$ cat src/rtl/regfile_bist_pkg.sv
// regfile_bist_pkg: regfile geometry, BIST state encodings and test pattern shared by the BIST engine.
package regfile_bist_pkg;
  localparam int ADDR_W = 5;
  localparam int DATA_W = 32;
  localparam int DATA_D = 32;
  localparam int BIST_ST_W = 2;
  localparam logic HIGH = 1'b1;
  localparam logic ENABLE = 1'b1;
  localparam logic DISABLE = 1'b0;
  localparam logic [ADDR_W-1:0] LAST_A = ADDR_W'(DATA_D - 1);
  typedef enum logic [BIST_ST_W-1:0] {
    BIST_IDLE  = 2'd0,
    BIST_WRITE = 2'd1,
    BIST_READ  = 2'd2,
    BIST_CHECK = 2'd3
  } bist_st_e;
  function automatic logic [DATA_W-1:0] pattern(input logic [ADDR_W-1:0] a, input logic p);
    return p ? ~DATA_W'(a) : DATA_W'(a);
  endfunction
endpackage

$ cat src/rtl/regfile_bist.sv
// regfile_bist: two-pass write/read-back self-test of the single-port regfile, stopping at the first mismatch.
module regfile_bist
  import regfile_bist_pkg::*;
(
  input  logic              clk,
  input  logic              reset,
  input  logic              start,
  output logic              busy,
  output logic              done,
  output logic              pass,
  output logic [ADDR_W-1:0] fail_addr,
  output logic [DATA_W-1:0] fail_data,
  output logic              fail_pass,
  output logic              we,
  output logic [ADDR_W-1:0] addr,
  output logic [DATA_W-1:0] wdata,
  input  logic [DATA_W-1:0] rdata
);
  bist_st_e st, st_n;
  logic [ADDR_W-1:0] a, a_n;
  logic pn, pn_n;
  logic last, match, accept, fin;
  assign last = a == LAST_A;
  assign match = rdata == pattern(a, pn);
  assign accept = st == BIST_IDLE && start == HIGH;
  assign fin = st == BIST_CHECK && (!match || (last && pn));
  always_comb begin
    st_n = st;
    a_n = a;
    pn_n = pn;
    case (st)
      BIST_IDLE: if (accept) begin
        st_n = BIST_WRITE;
        a_n = '0;
        pn_n = 1'b0;
      end
      BIST_WRITE: begin
        st_n = last ? BIST_READ : BIST_WRITE;
        a_n = last ? '0 : a + 1'b1;
      end
      BIST_READ: st_n = BIST_CHECK;
      default: begin
        st_n = !match || (last && pn) ? BIST_IDLE : last ? BIST_WRITE : BIST_READ;
        a_n = match && !last ? a + 1'b1 : '0;
        pn_n = match && last ? 1'b1 : pn;
      end
    endcase
  end
  always_ff @(posedge clk or posedge reset) begin
    if (reset) begin
      st <= BIST_IDLE;
      a <= '0;
      pn <= 1'b0;
      done <= 1'b0;
      pass <= 1'b0;
      fail_addr <= '0;
      fail_data <= '0;
      fail_pass <= 1'b0;
    end else begin
      st <= st_n;
      a <= a_n;
      pn <= pn_n;
      done <= fin;
      if (accept) begin
        pass <= 1'b0;
        fail_addr <= '0;
        fail_data <= '0;
        fail_pass <= 1'b0;
      end else if (fin) begin
        pass <= match;
        if (!match) begin
          fail_addr <= a;
          fail_data <= rdata;
          fail_pass <= pn;
        end
      end
    end
  end
  // Port drive is decoded from state so an asynchronous reset silences the regfile at once.
  assign busy = st != BIST_IDLE;
  assign we = st == BIST_WRITE ? ENABLE : DISABLE;
  assign addr = st == BIST_IDLE ? '0 : a;
  assign wdata = we ? pattern(a, pn) : '0;
endmodule

$ cat config.mk
export PLATFORM = asap7
export DESIGN_NAME = regfile_bist
export DESIGN_NICKNAME = d
export VERILOG_FILES = /design/src/rtl/regfile_bist_pkg.sv /design/src/rtl/regfile_bist.sv
export SDC_FILE = /design/constraint.sdc
export NUM_CORES = 1
export LEC_CHECK = 0
export BUFFER_PORTS_ARGS = -buffer_cell BUFx2_ASAP7_75t_R
export CAP_MARGIN = 0
export CORE_UTILIZATION = 29
export CORNER = BC
export CTS_BUF_LIST = BUFx8_ASAP7_75t_R
export CTS_CLUSTER_SIZE = 12
export DETAILED_ROUTE_END_ITERATION = 16
export GPL_TIMING_DRIVEN = 0
export PLACE_DENSITY = 0.57
export SLEW_MARGIN = 10
export SYNTH_ARGS = -nofsm -noshare
export SYNTH_HDL_FRONTEND = slang
export SYNTH_SLANG_ARGS = --single-unit
$ cat constraint.sdc
# times in ps, capacitances in fF
create_clock -name clk -period 250 [get_ports clk]
set_input_delay 50 -clock clk [delete_from_list [all_inputs] [get_ports clk]]
set_output_delay 50 -clock clk [all_outputs]
set_load 10 [all_outputs]
==> results of run 1 <==
[metal layers]
metal | track usage [%] | vias up | share of wire (%)
M1 | - | 1383 | -
M6 | 0 | 0 | 0
M7 | 0 | - | 0
M5 | 2.38 | 0 | 4.5
M4 | 2.89 | 69 | 10
M3 | 13.6 | 244 | 47
M2 | 15.9 | 2036 | 39
[Yosys cell counts (all sizes together)]
master and instances:
AO33 1, XOR2 7, NOR3 7, AO32 2
NAND2 3, OR4 2, BUF 48, AO21 38
AO22 4, AO221 2, XNOR2 4, OA211 35
AND4 5, AOI21 7, AND5 5, OR2 4
OA21 7, TIEHI 1, AND3 9, AND2 14
DFFASRHQN 48, OA22 5, OR3 5, INV 52
OAI21 2, NOR2 8
[cell type report]
class                           count  area [sq um]  area share, %
Tie cell                           48          2.10           3.52
Sequential cell                    48          18.2           30.5
Multi-Input combinational cell    177          19.9           33.3
Clock inverter                      2         0.117          0.196
Tap cell                           90          2.62           4.40
Clock buffer                        6          1.05           1.76
Timing Repair Buffer              121          9.30           15.6
Inverter                           52          2.29           3.84
Buffer                             48          4.05           6.80
[report_power, final]
part	internal [mW]	leakage, nW	switching, mW	total, mW
Sequential	0.353	4.93	0.0364	0.389
Clock	0.111	0.978	0.0995	0.211
Combinational	0.413	29.9	0.696	1.11
[worst register-to-register path: stages, from the launching register on]
cell         delay [ps]
DFFASRHQNx1          44
INVx1                13
BUFx4f               22
AND5x1               30
AO21x1               17
AND5x2               39
BUFx3                25
OA211x2              26
AO21x1               11
[flip-flops by register name, summed over array words and instances (netlist names)]
name       flops
pn             1
done           1
fail_data     32
fail_pass      1
st             2
pass           1
fail_addr      5
a              5
[how the worst min path moves through the flow]
stage | from | endpoint | slack (ps)
final | reset | fail_data[19]$_DFFE_PP0P_ | 26
after global routing | rdata[15] | fail_data[15]$_DFFE_PP0P_ | 26
after CTS | rdata[10] | fail_data[10]$_DFFE_PP0P_ | 26
after detailed placement | fail_addr[0]$_DFFE_PP0P_ | fail_addr[0]$_DFFE_PP0P_ | 49
after global placement | fail_addr[0]$_DFFE_PP0P_ | fail_addr[0]$_DFFE_PP0P_ | 48
after floorplan | a[1]$_DFFE_PP0P_ | fail_addr[1]$_DFFE_PP0P_ | 47
[timing repair]
action,in CTS,in global routing
endpoints found under the setup margin,27,52
pin swaps,0,1
gates cloned,1,0
gates resized for setup,2,10
setup buffers,2,3
[logic make-up (layout without fill, tap and decap cells)]
group | count (synthesis) | after routing | synth area share [%]
AO/OA/AOI/OAI | 103 | 103 | 25.7
XOR/XNOR | 11 | 11 | 4.10
buffers and inverters | 100 | 229 | 14.3
flip-flops | 48 | 48 | 41.3
other | 1 | 48 | 0.0992
AND/OR/NAND/NOR | 62 | 63 | 14.5
[through the flow]
step	worst slack, ps	setup TNS [ps]	instance area (sq um)
floorplan	19.6	0	46.2
global placement	-2.18	-26.9	57.0
detailed placement	-2.06	-21.1	57.5
CTS	0.758	0	59.1
global route	-0.0175	-0.0175	59.6
finish	6.26	0	59.6
==> metrics.txt, run 1 <==
status=finished clean; f_max=between 4000 and 5000 MHz; die area=approximately 210 sq um; Mapped Area=44.1 sq um; most common cell after layout, fill and taps aside=BUFx2; H-tree depth=2; Peak VDD IR=~5200 uV; Power Dens Cells=~29000 nW/um^2; Cells after Synth=around 330; Rel. slew slack=76.7%; Total Routing Usage GR=between 7 and 8%; antenna viol nets, final=0; crit start category=flop; largest cells by area after synthesis=DFFASRHQNx1, OA211x2, BUFx2, INVx1, AO21x1; commonest non-fill, non-tap cells in the layout=BUFx2, INVx1, DFFASRHQNx1, TIEHIx1, OA211x2; DIE WIDTH=between 10 and 15 um; Initial DRC Count=106; clk sinks=48; post-synthesis sequential area ratio=about two fifths; NumNets Final=approximately 540; crit path buf inv count=4; fill count=around 800; post-placement cell count=between 500 and 600; # IOs=between 100 and 150; Post-DP HPWL=925 um; Die H=approximately 14 um; crit end category=primary output; r2r endpoint=fail_data[8]$_DFFE_PP0P_; crit-path cells=INVx1, BUFx4f, AND3x4, BUFx2, BUFx2; Ys Warns=1; grt ovf=0; maximum capacitance violations=0; clock transition at the registers of the reported paths=approximately 15 ps; DR pass1 iterations=3; CP Data Required Time=200 ps; Slew Viols, Final=0; clk root buf=BUFx8; M4 wire len=roughly 120 um; Critical Path Start=pn$_DFFE_PP0P_; drt drc=0; final hold violations=0; R2R depth=8; share of cells above drive strength 1=54.0%; instance count on the critical path=5; Yosys top cell area share=~41%; vias in the first global route=about 3500; origin of the critical flop-to-flop path=pn$_DFFE_PP0P_; post-route insts no fill=approximately 600; internal reg-to-reg setup slack=around 10 ps; clk buf depth=2; Final setup viols=0; CTS tree=done; Largest delay share family, worst path=buffers and inverters; CP endpoint=wdata[14]; CP Class=flop to primary output; first-pass GRT wire length=about 1.8 mm; min cycle time layout=244 ps; cts hold-fix bufs=0; routed vias=approximately 3700; CP Data Arrival Time=between 150 and 200 ps; ANT cells=0; skew final=2.69 ps; max incr delay on CP=between 40 and 50 ps; WL M3=555 um; Core Region=149 sq um; largest net degree at the start of global routing=17; Static Leakage=35.8 nW; vias per cell=6.30; Area growth, synth to finish=35.1%; CP Max Fanout=14; Total Power=1.71 mW; routed wire length=1.19 mm; Min-Delay Path Class=input port to async pin; worst hold margin=~26 ps; measured slew at the worst slew-check pin=around 75 ps; Routed wire per std cell=between 2 and 2.5 um; total CTS buffers=5; critical path's slowest cell=DFFASRHQNx1; core occupancy in the finished layout=around two fifths; synth unique cells=34; Synth area leader=DFFASRHQNx1; final period utilization=97.5%; I/O Buffers=around 110; GP Congestion=between 0.5 and 0.6; initial core utilization=between 20 and 30%; wl on M2=459 um; syn_area_per_cell=about 0.14 sq um; #FFs+latches synth=48; Row Count=45; Most common cell on crit path=BUFx2; worst skew pair latency=slightly below 40 ps
(Power assumes the default switching activity.)
==> inputs of run 2 (changes only) <==
- ABC_AREA: not set -> 1
- CORE_UTILIZATION: 29 -> 46
- PLACE_DENSITY: 0.57 -> 0.78
==> run 2 against run 1 <==
Against the previous run:
- total power up 71%
- clock skew up 0.73 ps
- first-iteration DRC count down 62%
- sequential cell count unchanged
- largest power group unchanged
- highest routed layer unchanged
==> metrics.txt, run 2 <==
largest cells by area after synthesis=DFFASRHQNx1, OAI21x1, NAND2x1, NAND2x2, INVx1 (was DFFASRHQNx1, OA211x2, BUFx2, INVx1, AO21x1); CP Max Fanout=14 (unchanged); Total Routing Usage GR=7.95% (was 7.10%); most common cell after layout, fill and taps aside=BUFx2 (unchanged); clk buf depth=2 (unchanged); largest registers=fail_data: 32 flops, a: 5 flops, fail_addr: 5 flops (unchanged); vias per cell=5.63 (was 6.30); Row Count=38 (was 45); Area growth, synth to finish=32.8% (was 35.1%); Synth area leader=DFFASRHQNx1 (unchanged); synth unique cells=27 (was 34); first-pass GRT wire length=1.59 mm (was 1.85 mm); clk sinks=48 (unchanged); CP Data Required Time=200 ps (about the same); Rel. slew slack=70.8% (was 76.7%); # IOs=114 (unchanged); crit path buf inv count=5 (was 4); max incr delay on CP=43 ps (was 44 ps); grt ovf=0 (unchanged); Static Leakage=39.3 nW (was 35.8 nW); Mapped Area=51.0 sq um (was 44.1 sq um); CP Data Arrival Time=197 ps (was 194 ps); measured slew at the worst slew-check pin=93.4 ps (was 74.6 ps); Slew Viols, Final=0 (unchanged); most common cell in the synthesized netlist=INVx1 (unchanged); H-tree depth=2 (unchanged); Largest delay share family, worst path=buffers and inverters (unchanged); internal reg-to-reg setup slack=7 ps (was 10 ps); Peak VDD IR=10700 uV (was 5250 uV); instance count on the critical path=6 (was 5); R2R depth=12 (was 8); skew final=3.43 ps (was 2.69 ps); largest net degree at the start of global routing=21 (was 17); hold path cells=3; CTS tree=done (unchanged); share of cells above drive strength 1=41.4% (was 54.0%); critical path's slowest cell=DFFASRHQNx1 (unchanged); routed wire length=1.01 mm (was 1.19 mm); Die H=12.5 um (was 14.3 um); antenna viol nets, final=0 (unchanged); FF+latch area=18.2 sq um (unchanged); total CTS buffers=5 (unchanged); Async SR Flop Fraction=100% (unchanged); f_max=4050 MHz (was 4100 MHz); syn_area_per_cell=0.132 sq um (was 0.136 sq um); routed vias=3588 (was 3732); commonest non-fill, non-tap cells in the layout=BUFx2, INVx1, DFFASRHQNx1, TIEHIx1, NAND2x1 (was BUFx2, INVx1, DFFASRHQNx1, TIEHIx1, OA211x2); post-synthesis sequential area ratio=35.7% (was 41.3%); die area=157 sq um (was 205 sq um); Biggest register=fail_data (unchanged); crit start category=flop (unchanged); fill count=597 (was 802); core occupancy in the finished layout=63.0% (was 40.0%); maximum capacitance violations=0 (unchanged); vias in the first global route=3462 (was 3508); Core Region=107 sq um (was 149 sq um); min cycle time layout=247 ps (was 244 ps); final hold violations=0 (unchanged); DR pass1 iterations=4 (was 3); synth cell count leaders=INVx1, DFFASRHQNx1, NAND2x1 (was INVx1, DFFASRHQNx1, BUFx2); Final setup viols=0 (unchanged); Yosys top cell area share=35.7% (was 41.3%); Routed wire per std cell=1.59 um (was 2.01 um); I/O Buffers=112 (was 113); post-route insts no fill=637 (was 592); cts hold-fix bufs=0 (unchanged); wl on M2=368 um (was 459 um); status=finished clean (unchanged); Post-DP HPWL=833 um (was 925 um); unrepaired setup endpoints after global routing=true; #FFs+latches synth=48 (unchanged); Ys Warns=1 (unchanged); clock transition at the registers of the reported paths=14 ps (was 15 ps); initial core utilization=47.4% (was 29.6%); drt drc=0 (unchanged); M4 wire len=117 um (was 121 um); main flop type after synthesis=DFFASRHQNx1 (unchanged); Min-Delay Path Class=input port to flop (was input port to async pin); post-placement cell count=623 (was 578); DIE WIDTH=12.5 um (was 14.3 um); NumNets Final=595 (was 536); clk root buf=BUFx8 (unchanged); ANT cells=0 (unchanged); final period utilization=98.7% (was 97.5%); worst skew pair latency=39 ps (was 38 ps); WL M3=471 um (was 555 um); Multi-input gate area=25.7 sq um (was 19.9 sq um); CP Class=flop to primary output (unchanged); Most common cell on crit path=BUFx6f (was BUFx2); crit end category=primary output (unchanged); crit-path cells=BUFx6f, BUFx12f, INVx4, AND3x4, BUFx2, BUFx6f (was INVx1, BUFx4f, AND3x4, BUFx2, BUFx2); Cells after Synth=386 (was 325); Power Dens Cells=43100 nW/um^2 (was 28700 nW/um^2); max FFs per register=32 (unchanged); Initial DRC Count=40 (was 106); GP Congestion=0.547 (about the same)
-- run 2: cell types whose count changed after synthesis, moves of 19 or more --
cell / previous run / this run
NAND2x2: 0 / 27
OAI21x1: 2 / 42
AO21x1: 23 / 4
NOR2x1: 7 / 26
OA211x2: 35 / 0
NAND2x1: 3 / 47
INVx1: 52 / 72
-- run 2: area by class of cell --
type	count	area share, %
multi-input cells	222	38.0
flip-flops and latches	48	26.9
repair buffers	119	16.4
plain buffers	40	5.81
inverters	76	5.04
well taps	76	3.27
tie cells	48	3.10
clock buffers	5	1.29
clock inverters	3	0.258
-- run 2: cells by family (layout without fill, tap and decap cells) --
family,Yosys count,in the layout,synth area share [%]
simple gates,145,146,31.1
buf+inv,116,243,14.4
flops,48,48,35.7
other cells,1,48,0.0858
compound gates,61,61,13.8
xor+xnor,15,15,4.92
-- run 2: where the power goes --
part	switching [mW]	internal (mW)
registers	0.0897	0.397
logic	1.43	0.808
clock network	0.0975	0.0952
-- run 2: worst min-delay path, delay by kind of cell --
| kind | cells | cell delay, ps |
|---|---|---|
| AOI/OAI and AO/OA | 1 | 5 |
| buffers and inverters | 1 | 13 |
| and+or+nand+nor | 1 | 8 |
-- run 2: through the flow --
stage / setup slack (ps) / TNS [ps] / total power, mW / hold slack, ps / instance area (sq um)
after CTS: 2.01 / 0 / 2.81 / 26.6 / 65.7
after global placement: 10.5 / 0 / 2.54 / 37.7 / 63.4
after detailed placement: 9.75 / 0 / 2.56 / 38.1 / 63.9
after floorplan: 23.7 / 0 / 2.21 / 36.8 / 53.0
after global routing: -2.78 / -28.9 / 3.00 / 26.3 / 67.7
final: 3.28 / 0 / 2.92 / 27.0 / 67.7
-- run 2: repair_timing --
item	4_1_cts	5_1_grt
pin swaps	0	1
endpoints found under the setup margin	27	52
setup buffers	0	5
cloned	1	0
resized for setup	28	53
-- run 2: metal layers --
layer / GRT usage, % / vias to the layer above / share of wire [%]
M7: 0 / - / 0
M1: - / 1419 / -
M3: 15.3 / 195 / 47
M5: 3.07 / 0 / 5.3
M2: 17.0 / 1917 / 36
M6: 0 / 0 / 0
M4: 3.85 / 57 / 12
-- run 2: path summary, 6_finish.rpt --
kind / startpoint / endpoint
max: pn$_DFFE_PP0P_ / wdata[16]
min: rdata[23] / fail_data[23]$_DFFE_PP0P_
max reg2reg: pn$_DFFE_PP0P_ / fail_data[1]$_DFFE_PP0P_
min reg2reg: fail_pass$_DFFE_PP0P_ / fail_pass$_DFFE_PP0P_
max in group asynchronous: reset / fail_data[7]$_DFFE_PP0P_
min in group asynchronous: reset / fail_addr[1]$_DFFE_PP0P_
==> inputs of run 3 (changes only) <==
- PLACE_DENSITY: 0.78 -> 0.71
- REMOVE_ABC_BUFFERS: not set -> 1
==> run 3 against run 2 <==
Against the previous run:
- clock power grew 18%
- clock skew shrank 1.4 ps
- worst setup slack gained 4.1 ps
- worst hold slack lost 0.73 ps
- non-clock buffer count shrank 16
==> metrics.txt, run 3 (synthesis gave the netlist of run 2 again) <==
status=finished clean (unchanged); crit-path cells=BUFx3, INVx4, AND3x4, BUFx2 (was BUFx6f, BUFx12f, INVx4, AND3x4, BUFx2, BUFx6f); measured slew at the worst slew-check pin=102 ps (was 93.4 ps); Core Region=107 sq um (unchanged); NumNets Final=578 (was 595); Power Dens Cells=42800 nW/um^2 (was 43100 nW/um^2); critical path's slowest cell=DFFASRHQNx1 (unchanged); post-placement cell count=592 (was 623); H-tree depth=2 (unchanged); core occupancy in the finished layout=61.3% (was 63.0%); Area growth, synth to finish=29.2% (was 32.8%); worst skew pair latency=37 ps (was 39 ps); DR pass1 iterations=2 (was 4); CP Data Required Time=200 ps (about the same); clock transition at the registers of the reported paths=14 ps (about the same); antenna viol nets, final=0 (unchanged); grt ovf=0 (unchanged); Min-Delay Path Class=input port to flop (unchanged); GP Congestion=0.545 (was 0.547); Initial DRC Count=27 (was 40); max FFs per register=32 (unchanged); Final setup viols=0 (unchanged); crit start category=flop (unchanged); Setup Total Neg Slack=0 ps (unchanged); Static Leakage=37.8 nW (was 39.3 nW); Total Routing Usage GR=7.61% (was 7.95%); die area=157 sq um (unchanged); Die H=12.5 um (unchanged); final hold violations=0 (unchanged); DIE WIDTH=12.5 um (unchanged); vias in the first global route=3464 (was 3462); max incr delay on CP=46 ps (was 43 ps); CTS tree=done (unchanged); post-route insts no fill=620 (was 637); Largest delay share family, worst path=buffers and inverters (unchanged); Slew Viols, Final=0 (unchanged); Critical Path Start=pn$_DFFE_PP0P_ (unchanged); fill count=581 (was 597); vias per cell=5.62 (was 5.63); crit end category=primary output (unchanged); skew final=2.07 ps (was 3.43 ps); origin of the critical flop-to-flop path=pn$_DFFE_PP0P_ (unchanged); largest net degree at the start of global routing=28 (was 21); min-delay src=rdata[2] (was rdata[23]); drt drc=0 (unchanged); Row Count=38 (unchanged); unrepaired setup endpoints after global routing=true (unchanged); clk sinks=48 (unchanged); Routed wire per std cell=1.56 um (was 1.59 um); routed wire length=967 um (was 1.01 mm); first-pass GRT wire length=1.54 mm (was 1.59 mm); initial core utilization=47.4% (unchanged); routed vias=3482 (was 3588); min cycle time layout=243 ps (was 247 ps); Post-DP HPWL=788 um (was 833 um); Rel. slew slack=68.1% (was 70.8%); Biggest register=fail_data (unchanged); total CTS buffers=5 (unchanged); CP Max Fanout=27 (was 14); Peak VDD IR=15600 uV (was 10700 uV); maximum capacitance violations=0 (unchanged); I/O Buffers=113 (was 112); crit path buf inv count=3 (was 5); f_max=4120 MHz (was 4050 MHz); CP Class=flop to primary output (unchanged); share of cells above drive strength 1=41.2% (was 41.4%); ANT cells=0 (unchanged); clk buf depth=2 (unchanged); largest registers=fail_data: 32 flops, a: 5 flops, fail_addr: 5 flops (unchanged); commonest non-fill, non-tap cells in the layout=BUFx2, INVx1, DFFASRHQNx1, TIEHIx1, OAI21x1 (was BUFx2, INVx1, DFFASRHQNx1, TIEHIx1, NAND2x1); clk root buf=BUFx8 (unchanged); cts hold-fix bufs=0 (unchanged); # IOs=114 (unchanged); most common cell after layout, fill and taps aside=BUFx2 (unchanged); final period utilization=97.1% (was 98.7%); CP Data Arrival Time=193 ps (was 197 ps); worst hold margin=26.3 ps (was 27.0 ps)
==> run 3: path summary, 6_finish.rpt <==
kind / end / slack [ps] / cells past startpoint
max: wdata[16] / 7 / 4
min: fail_data[2]$_DFFE_PP0P_ / 26 / 3
max reg2reg: fail_pass$_DFFE_PP0P_ / 7 / 12
min reg2reg: fail_data[27]$_DFFE_PP0P_ / 38 / 1
max in group asynchronous: a[3]$_DFFE_PP0P_ / 159 / 3
min in group asynchronous: fail_data[21]$_DFFE_PP0P_ / 33 / 2
==> run 3: area by class of cell <==
type,count,area (sq um),share of cell area (%)
sequential,48,18.2,27.6
timing repair buffer,143,12.6,19.2
clock inverter,1,0.0729,0.111
tie,48,2.10,3.19
tap,76,2.22,3.37
clock buffer,7,1.22,1.86
inverter,76,3.41,5.18
multi-input combinational,221,26.0,39.5
==> run 3: layer usage <==
layer / up-vias / wire length [um] / global-route usage, %
M7: - / 0 / 0
M6: 0 / 0 / 0
M5: 0 / 51 / 2.53
M4: 53 / 111 / 4.14
M3: 195 / 465 / 15.1
M2: 1847 / 339 / 15.8
M1: 1387 / - / -
==> run 3: worst min-delay path, cell delays in order <==
cell and delay, ps:
BUFx2 13, NAND2x2 7, OAI21x1 5
==> run 3: report_power, final <==
group / total [mW] / switching, mW / internal (mW) / leakage [nW]
Combinational: 2.10 / 1.40 / 0.694 / 31.5
Sequential: 0.493 / 0.0964 / 0.397 / 5.20
Clock: 0.227 / 0.0982 / 0.129 / 1.11
Total: 2.82 / 1.60 / 1.22 / 37.8
==> run 3: what timing repair did <==
| action | in CTS | in global routing |
|---|---|---|
| pin swaps | 2 | 6 |
| gates cloned | 0 | 1 |
| setup endpoints to repair | 80 | 31 |
| setup buffers | 7 | 12 |
| gates resized for setup | 2 | 16 |
==> run 3: through the flow <==
stage	worst slack, ps	area (sq um)	power, mW
after floorplan	-643	49.1	1.83
after global placement	-217	59.6	2.45
after detailed placement	-104	61.7	2.47
after CTS	2.52	63.8	2.73
after global routing	-1.97	65.8	2.90
final	7.36	65.8	2.82
